===== src/rtl/i2c_txn_trigger.sv =====
// Pattern-matching trigger for one I2C byte sniffer: matches address, register and a
// masked data byte of a write, waits a programmable delay, then emits a fixed-width strobe.
module i2c_txn_trigger #(
  parameter logic [7:0]  ADDR_BYTE   = 8'h90,
  parameter logic [7:0]  REG_BYTE    = 8'h00,
  parameter logic [7:0]  DATA_VAL    = 8'h00,
  parameter logic [7:0]  DATA_MASK   = 8'hFF,
  parameter bit          REQUIRE_ACK = 1'b1,
  parameter logic [31:0] DELAY       = 32'd0,
  parameter logic [15:0] PULSE_WIDTH = 16'd4
) (
  input  logic       clk,
  input  logic       reset,
  input  logic       enable,
  input  logic [8:0] byte_in,
  input  logic       byte_ready,
  input  logic       sop,
  input  logic       eot,
  output logic       match,
  output logic       trigger,
  output logic       busy,
  output logic [2:0] state,
  output logic [7:0] fire_count
);

  typedef enum logic [2:0] {
    S_IDLE     = 3'd0,
    S_GET_ADDR = 3'd1,
    S_GET_REG  = 3'd2,
    S_GET_DATA = 3'd3,
    S_SKIP     = 3'd4,
    S_DELAY    = 3'd5,
    S_FIRE     = 3'd6
  } state_t;

  // A zero width would never reach its terminal count, so it is treated as one cycle.
  localparam logic [15:0] PW_EFF   = (PULSE_WIDTH == 16'd0) ? 16'd1 : PULSE_WIDTH;
  localparam logic [31:0] PW_LAST  = {16'd0, PW_EFF} - 32'd1;
  localparam logic [7:0]  DATA_CMP = DATA_VAL & DATA_MASK;

  state_t      state_q, state_d;
  state_t      bus_state;
  logic [31:0] cnt_q, cnt_d;
  logic        match_q, match_d;
  logic [7:0]  fire_count_q, fire_count_d;

  logic [7:0]  byte_data;
  logic        byte_nack;
  logic [7:0]  expected;
  logic [7:0]  observed;
  logic        byte_pass;
  logic        delay_done;
  logic        fire_done;
  logic        listening;

  assign byte_data  = byte_in[8:1];
  assign byte_nack  = byte_in[0];
  assign delay_done = (cnt_q == DELAY);
  assign fire_done  = (cnt_q == PW_LAST);
  assign listening  = (state_q != S_DELAY) && (state_q != S_FIRE);

  // A START is applied before any byte in the same cycle, so that byte is the address.
  always_comb begin
    // NOTE: every signal gets a default first so no path leaves it unassigned (no latch).
    bus_state = state_q;
    if (sop && listening) begin
      bus_state = enable ? S_GET_ADDR : S_IDLE;
    end
  end

  always_comb begin
    expected = ADDR_BYTE;
    observed = byte_data;
    case (bus_state)
      S_GET_REG:  expected = REG_BYTE;
      S_GET_DATA: begin
        expected = DATA_CMP;
        observed = byte_data & DATA_MASK;
      end
      default:    expected = ADDR_BYTE;
    endcase
    byte_pass = (observed == expected) && (!REQUIRE_ACK || !byte_nack);
  end

  // Next-state logic.
  always_comb begin
    state_d = bus_state;
    case (bus_state)
      S_GET_ADDR, S_GET_REG, S_GET_DATA: begin
        if (byte_ready) begin
          if (!byte_pass) begin
            state_d = S_SKIP;
          end else begin
            case (bus_state)
              S_GET_ADDR: state_d = S_GET_REG;
              S_GET_REG:  state_d = S_GET_DATA;
              default:    state_d = S_DELAY;
            endcase
          end
        end
        // A STOP aborts everything except a match completed in the same cycle.
        if (eot && (state_d != S_DELAY)) begin
          state_d = S_IDLE;
        end
      end
      S_SKIP:  if (eot) state_d = S_IDLE;
      S_DELAY: if (delay_done) state_d = S_FIRE;
      S_FIRE:  if (fire_done) state_d = S_IDLE;
      S_IDLE:  state_d = S_IDLE;
      default: state_d = S_IDLE;
    endcase
  end

  // Delay/width counter, match pulse and fire counter.
  always_comb begin
    cnt_d        = '0;
    fire_count_d = fire_count_q;
    match_d      = (state_q != S_DELAY) && (state_d == S_DELAY);
    if ((state_q == S_DELAY) && !delay_done) begin
      cnt_d = cnt_q + 32'd1;
    end
    if (state_q == S_FIRE) begin
      if (fire_done) begin
        fire_count_d = fire_count_q + 8'd1;
      end else begin
        cnt_d = cnt_q + 32'd1;
      end
    end
  end

  always_ff @(posedge clk) begin
    // NOTE: non-blocking assignments so every flop samples the pre-edge values.
    if (reset) begin
      state_q      <= S_IDLE;
      cnt_q        <= '0;
      match_q      <= 1'b0;
      fire_count_q <= '0;
    end else begin
      state_q      <= state_d;
      cnt_q        <= cnt_d;
      match_q      <= match_d;
      fire_count_q <= fire_count_d;
    end
  end

  // Outputs.
  always_comb begin
    match      = match_q;
    trigger    = (state_q == S_FIRE);
    busy       = (state_q == S_DELAY) || (state_q == S_FIRE);
    state      = state_q;
    fire_count = fire_count_q;
  end

endmodule


===== config.mk =====
export PLATFORM = ihp-sg13g2
export DESIGN_NAME = i2c_txn_trigger
export DESIGN_NICKNAME = d
export VERILOG_FILES = /design/src/rtl/i2c_txn_trigger.sv
export SDC_FILE = /design/constraint.sdc
export NUM_CORES = 1
export LEC_CHECK = 0
export BUFFER_PORTS_ARGS = -buffer_cell sg13g2_buf_2
export CORE_ASPECT_RATIO = 1.25
export CORE_MARGIN = 17
export CORE_UTILIZATION = 60
export CTS_BUF_LIST = sg13g2_buf_4 sg13g2_buf_8
export DETAILED_ROUTE_END_ITERATION = 12
export PLACE_DENSITY = 0.8
export RECOVER_POWER = 100
export SLEW_MARGIN = 20
export SYNTH_ARGS = -nofsm -noshare
export SYNTH_HDL_FRONTEND = slang
export SYNTH_SLANG_ARGS = --single-unit

===== constraint.sdc =====
create_clock -name clk -period 1.6 [get_ports clk]
set_input_delay 0.4 -clock clk [delete_from_list [all_inputs] [get_ports clk]]
set_output_delay 0.4 -clock clk [all_outputs]
set_load 0.02 [all_outputs]

==> qor.csv, run 1 <==
stage,metric,value,unit
placement,Area after DPL,0.00504,sq mm
detailed_routing,post-route ant nets,0,
setup_path,CP most frequent cell,nand4_1,
finish,"non-filler cells, final",367,
hold_path,Hold Path Depth,2,
setup_path,Reg-to-Reg Start,cnt_q[22],
synthesis,Post-Syn Area,0.00443,sq mm
detailed_routing,# DRC,0,
synthesis,post-synthesis simple-gate area fraction,0.302,
pwr,VDD IR max,2.82,mV
grt,first-pass GRT wire length,11.8,mm
floorplanning,Rows,24,
placement,IO Port Bufs,28,
sta,Final Max Slew Viols,0,
detailed_routing,routed via count,1995,
synthesis,XOR/XNOR Fraction of Synth Area,0.115,
placement,RePlAce Congestion,0.436,
setup_path,crit path from,cnt_q[22],
finish,NumNets Final,380,
setup_path,Setup crit end kind,flip-flop,
sta,Worst Clk Skew,4.17,ps
setup_path,CP Launch Type,flip-flop,
synthesis,largest family of logic cells by synthesized area,simple AND/OR/NAND/NOR gates,
finish,# diodes,0,
sta,TNS Setup,0,ps
synthesis,distinct cell type count after synthesis,29,
floorplanning,Placeable Area,0.00692,sq mm
setup_path,Setup CP Type,reg -> reg,
floorplanning,n_taps,0,
placement,worst slack at placement,102,ps
detailed_routing,drt pass-1 iters,4,
synthesis,post-synth top area cell,dfrbpq_1,
pwr,P_sw,0.269,mW
cts,Max clock buf depth,2,
floorplanning,Die X,111,microns
detailed_routing,Vias/cell,5.44,
cts,# H-tree levels,3,
sta,Fin. Hold Viols,0,
finish,fraction of layout cells with a size suffix above 1,0.0872,
pwr,Cell Int Power,1.72,mW
setup_path,R2R depth,8,
floorplanning,Die Area,0.0144,sq mm
synthesis,Synth Register Bits,44,
floorplanning,# IOs,29,
pwr,share of total power in the clock network,0.227,
pwr,PwrDens,382,mW/mm^2
hold_path,min-delay worst type,in -> reg,
grt,grt ovf,0,
synthesis,Yosys top cell area share,0.487,
detailed_routing,DRT iter0 DRCs,133,
sta,RSZ-0062 raised after global routing,no,
setup_path,"setup slack, reg-to-reg",130,ps
pwr,P_leak,123,nW
status,status,completed,
synthesis,Ys Warns,1,
sta,Final period util,0.918,
sta,actual slew at the worst max-slew pin,340,ps
hold_path,Worst Hold Path EP,state[0],
setup_path,critical path cell sequence,"nor4_1, nand4_1, buf_1, nor4_2, buf_2, nand4_1, xor2_1, nor2_1",
setup_path,CP max FO,8,
setup_path,CP max stage cell,dfrbpq_1,
floorplanning,die height,130,microns
synthesis,Avg Inst Size Synth,16.2,sq um
setup_path,CP required,1710,ps
pwr,Pwr Total,1.98,mW
finish,Syn-to-layout area delta,17.3,%
sta,final setup margin,131,ps
synthesis,Synth area leaders,"dfrbpq_1 49%, xor2_1 8.2%, nor2_1 7.0%",
synthesis,post-synthesis mux area share,0,
detailed_routing,final wirelength,6.96,mm
cts,Worst-path clk slew,40,ps
grt,GRT Util Overall,0.0725,
synthesis,complex-gate fraction of the synthesized area,0.0647,
synthesis,post-synthesis sequential area ratio,0.487,
pwr,Net Sw Frac,0.136,
finish,final instance area,0.00519,sq mm
setup_path,CP peak stage delay,210,ps
grt,vias in the first global route,1994,
pwr,combinational power share,0.024,
flow_run,number of max-cap violations,0,
grt,initial antenna violation count,0,
pwr,part of the power in registers,0.748,
grt,pin count of the biggest net entering global routing,9,
sta,max-fanout violation count,0,
setup_path,r2r endpoint,fire_count[3],
cts,Worst-Skew Late Latency,230,ps
cts,Root Buffer,buf_4,
placement,placed insts,352,
cts,clk sinks,44,
placement,Detail Placement HPWL,5.46,mm
sta,Tmin final,1470,ps
setup_path,CP arrival,1580,ps
cts,TritonCTS clock tree,done,
cts,TritonCTS Buffers,9,
sta,Final setup viols,0,
sta,max_slew headroom,0.865,
detailed_routing,routed len/inst,19.0,microns
floorplanning,initial core utilization,0.639,
hold_path,HP Start,reset,
sta,Fmax achieved,681,MHz
synthesis,Mapped Cells,273,
[cells in the mapped netlist]
cell type / instances
a22oi_1: 1
a21oi_2: 1
nor3_2: 2
xnor2_1: 10
nor2_1: 43
nand4_1: 18
a21oi_1: 11
buf_1: 4
nand2_1: 20
o21ai_1: 12
nand3_1: 16
nor3_1: 4
nor4_1: 10
a21o_1: 3
a221oi_1: 1
and4_1: 2
inv_1: 10
and3_1: 6
nand2b_1: 5
nor4_2: 2
or2_1: 5
tiehi: 1
nand3b_1: 3
and2_1: 5
dfrbpq_1: 44
xor2_1: 25
nor2b_1: 4
buf_4: 1
buf_2: 4
[worst max-delay path, delay by kind of cell, from the launching register on]
family                 cells  cell delay, ps
AND/OR/NAND/NOR            5             730
XOR/XNOR                   1             130
buffers and inverters      2             280
flip-flops                 1             210
[power groups by stage]
stage                     clock network [mW]  registers, mW  logic [mW]
final                                  0.451           1.49      0.0485
after global routing                   0.520           1.48      0.0554
after CTS                              0.466           1.49      0.0466
after detailed placement                   0           1.50      0.0466
after global placement                     0           1.50      0.0459
after floorplan                            0           1.51      0.0263
[worst max path at each step]
stage               cells past startpoint       endpoint
floorplan                               7      cnt_q[30]
global placement                        7      cnt_q[20]
detailed placement                      7      cnt_q[26]
CTS                                     7      cnt_q[14]
global route                            8  fire_count[3]
finish                                  8  fire_count[3]
[layer usage]
layer | vias up | wire length, microns | GRT usage
Metal1 | 1118 | - | -
Metal3 | 24 | 2650 | 0.102
Metal5 | - | 0 | 0
Metal2 | 853 | 4190 | 0.199
Metal4 | 0 | 125 | 0
[metrics by stage]
step,hold WS (ps),util
finish,326,0.750
global route,299,0.750
CTS,311,0.751
detailed placement,324,0.729
global placement,315,0.729
floorplan,297,-
[flip-flops by register name (all words and copies together) (netlist names)]
name	flops
fire_count	8
match	1
cnt_q	32
state	3
[logic make-up (layout without fill, tap and decap cells)]
kind of cell	after synthesis	in the layout
buffers and inverters	19	70
AOI/OAI and AO/OA	29	29
DFF	44	44
and+or+nand+nor	145	145
other	1	44
xor gates and xnor gates	35	35
[placed cells by master (no fill, tap or decap), types with 6 or more instances in the layout]
cell type	instances
tiehi	44
xnor2_1	10
dfrbpq_1	44
and3_1	6
nand4_1	18
nor2_1	43
inv_1	14
nor4_1	9
buf_4	9
o21ai_1	12
nand2_1	20
buf_2	18
a21oi_1	12
buf_1	29
nand3_1	16
xor2_1	25
[layout make-up]
type | instances | area [sq um]
clock buffers | 9 | 131
inverters | 10 | 54.4
tie cells | 44 | 319
clock inverters | 4 | 21.8
multi-input cells | 209 | 2140
fillers | 342 | 1730
repair buffers | 47 | 374
flip-flops and latches | 44 | 2160
[timing repair]
action,CTS,global route
setup endpoints to repair,0,30
endpoints found under the hold margin,0,0
resized for setup,0,1
hold buffers,0,0
setup buffers,0,2
Power figures use the tool's default switching activity.
==> run 2: changes to the inputs <==
Settings changed: SETUP_SLACK_MARGIN set to 0.2.
==> run 2 against run 1 <==
Maximum frequency increased by 5.7%. Largest power group unchanged. Sequential cell count unchanged. Largest cell class is now multi-input combinational cells. Power is 0.11% higher. Wire length up 6.9%. Critical path type unchanged. Via count grew 8.1%. Clock-buffer cell count did not move. Critical endpoint unchanged.
==> qor.csv, run 2 (synthesized netlist as in run 1, its figures left out) <==
stage,metric,value,unit,change
status,status,completed,,
pwr,PwrDens,361,mW/mm^2,-5.5%
cts,TritonCTS Buffers,9,,unchanged
placement,Detail Placement HPWL,5.46,mm,unchanged
setup_path,critical path cell sequence,"nor4_2, nand4_1, buf_1, nor4_2, buf_4, nand4_1, xor2_1, nor2_1",,
finish,max reg flops,32,,unchanged
finish,most frequent cells in the layout,"47 x buf_1, 44 x tiehi, 43 x nor2_1",,
sta,RSZ-0062 raised after global routing,yes,,
finish,"Most flops, register",cnt_q,,
grt,vias in the first global route,2007,,+0.65%
detailed_routing,Metal3 WL,2.81,mm,+6.4%
sta,max-fanout violation count,0,,unchanged
floorplanning,n_taps,0,,unchanged
sta,max_slew headroom,0.924,,+0.0596
setup_path,"Largest delay share family, worst path",simple AND/OR/NAND/NOR gates,,
setup_path,r2r endpoint,fire_count[3],,
flow_run,number of max-cap violations,0,,unchanged
detailed_routing,DRT iter0 DRCs,106,,-20%
sta,Worst Clk Skew,4.04,ps,-0.134 ps
finish,# diodes,0,,unchanged
detailed_routing,final wirelength,7.44,mm,+6.9%
setup_path,buffers and inverters on the worst path,2,,unchanged
detailed_routing,# DRC,0,,unchanged
placement,Area after DPL,0.00504,sq mm,unchanged
floorplanning,initial core utilization,0.639,,unchanged
hold_path,Worst Hold Path EP,state[0],,
cts,clk sinks,44,,unchanged
pwr,P_leak,113,nW,-7.9%
floorplanning,Die X,111,microns,unchanged
floorplanning,Die Area,0.0144,sq mm,unchanged
sta,Final Max Slew Viols,0,,unchanged
hold_path,Hold Path Depth,2,,unchanged
cts,Max clock buf depth,2,,unchanged
grt,pin count of the biggest net entering global routing,9,,unchanged
hold_path,HP Start,reset,,
grt,grt ovf,0,,unchanged
detailed_routing,post-route ant nets,0,,unchanged
detailed_routing,drt pass-1 iters,5,,+1
sta,Tmin final,1390,ps,-79.0 ps
finish,final instance area,0.00550,sq mm,+6.0%
setup_path,"setup slack, reg-to-reg",210,ps,+80 ps
sta,Fin. Hold Viols,0,,unchanged
grt,initial antenna violation count,0,,unchanged
grt,GRT Util Overall,0.0741,,+0.00163
sta,Final period util,0.869,,-0.0494
setup_path,CP max stage cell,dfrbpq_1,,
sta,actual slew at the worst max-slew pin,190,ps,-149 ps
sta,Fmax achieved,719,MHz,+5.7%
floorplanning,Rows,24,,unchanged
floorplanning,# IOs,29,,unchanged
cts,# H-tree levels,3,,unchanged
floorplanning,Placeable Area,0.00692,sq mm,unchanged
grt,first-pass GRT wire length,12.0,mm,+2.0%
placement,RePlAce Congestion,0.436,,unchanged
sta,TNS Setup,0,ps,unchanged
detailed_routing,routed via count,2156,,+8.1%
sta,Final setup viols,0,,unchanged
cts,TritonCTS clock tree,done,,
cts,Root Buffer,buf_4,,
placement,IO Port Bufs,28,,unchanged
setup_path,CP Launch Type,flip-flop,,
pwr,VDD IR max,4.98,mV,+77%
setup_path,CP peak stage delay,220,ps,about the same
finish,post-layout util,0.795,,+0.0448
setup_path,CP max FO,8,,unchanged
detailed_routing,routed len/inst,19.0,microns,+0.33%
detailed_routing,routed wl Metal4,501,microns,+300%
finish,NumNets Final,404,,+6.3%
floorplanning,die height,130,microns,unchanged
setup_path,Setup crit end kind,flip-flop,,
detailed_routing,WL Metal2,4.13,mm,-1.6%
finish,fraction of layout cells with a size suffix above 1,0.156,,+0.0688
setup_path,R2R depth,8,,unchanged
detailed_routing,Vias/cell,5.51,,+1.4%
cts,Worst-Skew Late Latency,230,ps,about the same
finish,Syn-to-layout area delta,24.3,%,
hold_path,min-delay worst type,in -> reg,,
setup_path,CP required,1710,ps,about the same
setup_path,CP arrival,1500,ps,-80 ps
cts,Worst-path clk slew,50,ps,about the same
setup_path,Setup CP Type,reg -> reg,,
setup_path,Reg-to-Reg Start,cnt_q[22],,
sta,Final Hold Slack,328,ps,+1.68 ps
finish,"commonest non-fill, non-tap cell in the layout",buf_1,,
run 2: metrics by stage:
stage                     setup slack, ps  power (mW)  instances
after floorplan                       206        1.53        316
after global placement                126        1.55        352
final                                 210        1.99        391
after CTS                             205        2.00        370
after global routing                  117        2.06        391
after detailed placement              102        1.55        352
run 2: layout make-up:
class,count,area [sq um]
inverters,10,54.4
clock buffers,9,131
fillers,304,1420
repair buffers,71,595
multi-input cells,209,2200
clock inverters,4,21.8
flip-flops and latches,44,2180
tie cells,44,319
run 2: repair_timing:
item	in CTS	in global routing
setup endpoints to repair	32	37
resized for setup	7	32
hold buffers	0	0
gates cloned	0	0
pin swaps	3	18
setup buffers	5	21
run 2: per-layer routing:
layer   part of all wire  up-vias  track usage
Metal1                 -     1168            -
Metal2              0.55      922        0.206
Metal3              0.38       66        0.103
Metal4             0.067        0            0
Metal5                 0        -            0
run 2: worst max-delay path by stage:
stage          startpoint             to  slack, ps  cells past startpoint
2_1_floorplan    cnt_q[0]      cnt_q[30]        210                      7
3_3_place_gp    cnt_q[24]      cnt_q[20]        130                      7
3_5_place_dp    cnt_q[24]      cnt_q[26]        100                      7
4_1_cts         cnt_q[27]  fire_count[3]        210                      8
5_1_grt          cnt_q[6]  fire_count[3]        120                      8
6_report        cnt_q[22]  fire_count[3]        210                      8
run 2: where the power goes:
part / switching [mW] / internal, mW
combinational: 0.0320 / 0.0169
sequential: 0.000734 / 1.49
clock: 0.237 / 0.214
total: 0.269 / 1.72
==> run 3: changes to the inputs <==
Settings changed: REMOVE_ABC_BUFFERS set to 1.
==> run 3 against run 2 <==
Sequential share of layout area decreased by 1.0 points. First-iteration DRC count rose to 2.7 times the previous value. Clock skew increased by 6.5 ps. Combinational power increased by 3%. Non-clock buffer count up 19. Sequential power hardly changed. Maximum frequency decreased by 3.0%. Critical path depth down 4. Largest cell class unchanged. Largest power group unchanged. Highest routed layer is now Metal5.
==> qor.csv, run 3 (synthesized netlist as in run 1, its figures left out) <==
stage,metric,value,unit,change
status,status,completed,,
setup_path,"Largest delay share family, worst path",buffers and inverters,,
pwr,P_leak,109,nW,-4.1%
detailed_routing,routed len/inst,21.0,microns,+11%
cts,TritonCTS clock tree,done,,
sta,TNS Setup,0,ps,unchanged
setup_path,CP arrival,1030,ps,-470 ps
pwr,Net Sw Frac,0.142,,+0.00679
detailed_routing,DRT iter0 DRCs,283,,+170%
grt,pin count of the biggest net entering global routing,9,,unchanged
detailed_routing,# DRC,0,,unchanged
pwr,share of total power in the clock network,0.232,,+0.005
grt,GRT Util Overall,0.0766,,+0.00248
setup_path,CP max FO,7,,-1
cts,Worst-path clk slew,50,ps,about the same
setup_path,critical path cell sequence,"buf_1, xor2_1, and2_1, buf_1",,
placement,Detail Placement HPWL,5.78,mm,+5.9%
floorplanning,Die X,111,microns,unchanged
floorplanning,n_taps,0,,unchanged
finish,filler cell count,277,,-8.9%
placement,IO Port Bufs,28,,unchanged
pwr,Pwr Total,2.00,mW,+0.82%
detailed_routing,Vias/cell,5.80,,+5.1%
sta,RSZ-0062 raised after global routing,yes,,
setup_path,CP max stage cell,dfrbpq_1,,
pwr,part of the power in registers,0.743,,-0.006
setup_path,Setup CP Type,reg -> out,,
pwr,P_sw,0.285,mW,+5.9%
detailed_routing,routed wl Metal4,714,microns,+43%
finish,Syn-to-layout area delta,28.2,%,
floorplanning,# IOs,29,,unchanged
floorplanning,Placeable Area,0.00692,sq mm,unchanged
sta,Final setup viols,0,,unchanged
grt,vias in the first global route,2184,,+8.8%
hold_path,min-delay worst type,in -> reg,,
cts,TritonCTS Buffers,9,,unchanged
finish,NumNets Final,423,,+4.7%
detailed_routing,post-route ant nets,0,,unchanged
grt,initial antenna violation count,0,,unchanged
setup_path,buffers and inverters on the worst path,2,,unchanged
detailed_routing,drt pass-1 iters,4,,-1
cts,# hold bufs at CTS,0,,unchanged
sta,Fmax achieved,698,MHz,-3.0%
flow_run,number of max-cap violations,0,,unchanged
detailed_routing,routed via count,2377,,+10%
setup_path,CP peak stage delay,220,ps,about the same
grt,first-pass GRT wire length,12.7,mm,+5.8%
finish,most frequent cells in the layout,"59 x buf_1, 44 x tiehi, 41 x nor2_1",,
setup_path,CP Launch Type,flip-flop,,
sta,Final period util,0.895,,+0.0266
floorplanning,Die Area,0.0144,sq mm,unchanged
cts,Root Buffer,buf_4,,
floorplanning,die height,130,microns,unchanged
cts,Worst-Skew Late Latency,230,ps,about the same
sta,actual slew at the worst max-slew pin,217,ps,+27.2 ps
sta,max_slew headroom,0.913,,-0.0108
pwr,VDD IR max,4.62,mV,-7.3%
sta,Worst Clk Skew,10.5,ps,+6.48 ps
setup_path,Setup crit end kind,output pin,,
finish,# diodes,0,,unchanged
placement,RePlAce Congestion,0.436,,unchanged
cts,Max clock buf depth,2,,unchanged
pwr,Cell Int Power,1.72,mW,about the same
floorplanning,Rows,24,,unchanged
pwr,PwrDens,353,mW/mm^2,-2.2%
cts,clk sinks,44,,unchanged
sta,Tmin final,1430,ps,+42.5 ps
finish,fraction of layout cells with a size suffix above 1,0.188,,+0.0318
finish,"Most flops, register",cnt_q,,
sta,max-fanout violation count,0,,unchanged
detailed_routing,Metal3 WL,3.02,mm,+7.1%
grt,grt ovf,0,,unchanged
sta,Fin. Hold Viols,0,,unchanged
finish,"commonest non-fill, non-tap cell in the layout",buf_1,,
setup_path,CP most frequent cell,buf_1,,
cts,# H-tree levels,3,,unchanged
setup_path,CP required,1200,ps,-510 ps
floorplanning,initial core utilization,0.639,,unchanged
pwr,combinational power share,0.025,,about the same
sta,Final Max Slew Viols,0,,unchanged
finish,max reg flops,32,,unchanged
detailed_routing,final wirelength,8.63,mm,+16%
detailed_routing,WL Metal2,4.89,mm,+19%
[run 3: cell types whose count changed in the layout (fill, tap and decap cells not counted), moves of 2 or more]
cell	previous run	this run
buf_1	47	59
buf_2	19	27
dfrbpq_1	29	23
dfrbpq_2	15	21
nor2_1	43	41
nor2_2	0	2
[run 3: power by group through the flow]
| stage | sequential (mW) | combinational [mW] | clock, mW |
|---|---|---|---|
| after floorplan | 1.51 | 0.0228 | 0 |
| after global placement | 1.51 | 0.0449 | 0 |
| after detailed placement | 1.51 | 0.0459 | 0 |
| after CTS | 1.48 | 0.0461 | 0.476 |
| after global routing | 1.48 | 0.0558 | 0.526 |
| final | 1.49 | 0.0502 | 0.465 |
[run 3: area by class of cell]
| class | instances | area (sq um) | share of cell area |
|---|---|---|---|
| Sequential cell | 44 | 2190 | 0.387 |
| Timing Repair Buffer | 90 | 740 | 0.130 |
| Clock inverter | 4 | 21.8 | 0.00384 |
| Tie cell | 44 | 319 | 0.0563 |
| Multi-Input combinational cell | 209 | 2210 | 0.390 |
| Inverter | 10 | 54.4 | 0.00959 |
| Clock buffer | 9 | 131 | 0.0230 |
[run 3: repair_timing]
item                       CTS  global route
setup buffers               11            28
cloned                       0             0
pin swaps                   10            24
gates resized for setup     10            47
setup endpoints to repair   37            41
[run 3: final timing paths]
kind,to,cells past startpoint,slack [ps],from
max,busy,4,170,state[0]
min,state[2],2,330,reset
max reg2reg,cnt_q[25],11,180,cnt_q[5]
min reg2reg,fire_count[7],2,330,fire_count[7]
[run 3: through the flow]
stage	setup slack (ps)	util	instance area [sq um]	std cells	hold WS, ps
2_1_floorplan	130	-	4660	307	299
3_3_place_gp	106	0.734	5080	358	318
3_5_place_dp	82.5	0.734	5080	358	320
4_1_cts	199	0.779	5390	382	319
5_1_grt	62.8	0.819	5670	410	328
6_report	168	0.819	5670	410	331
[run 3: routing by layer]
layer / global-route usage / up-vias / part of all wire
Metal3: 0.104 / 113 / 0.35
Metal5: 0 / - / 0.00070
Metal2: 0.215 / 1057 / 0.57
Metal1: - / 1205 / -
Metal4: 0 / 2 / 0.083
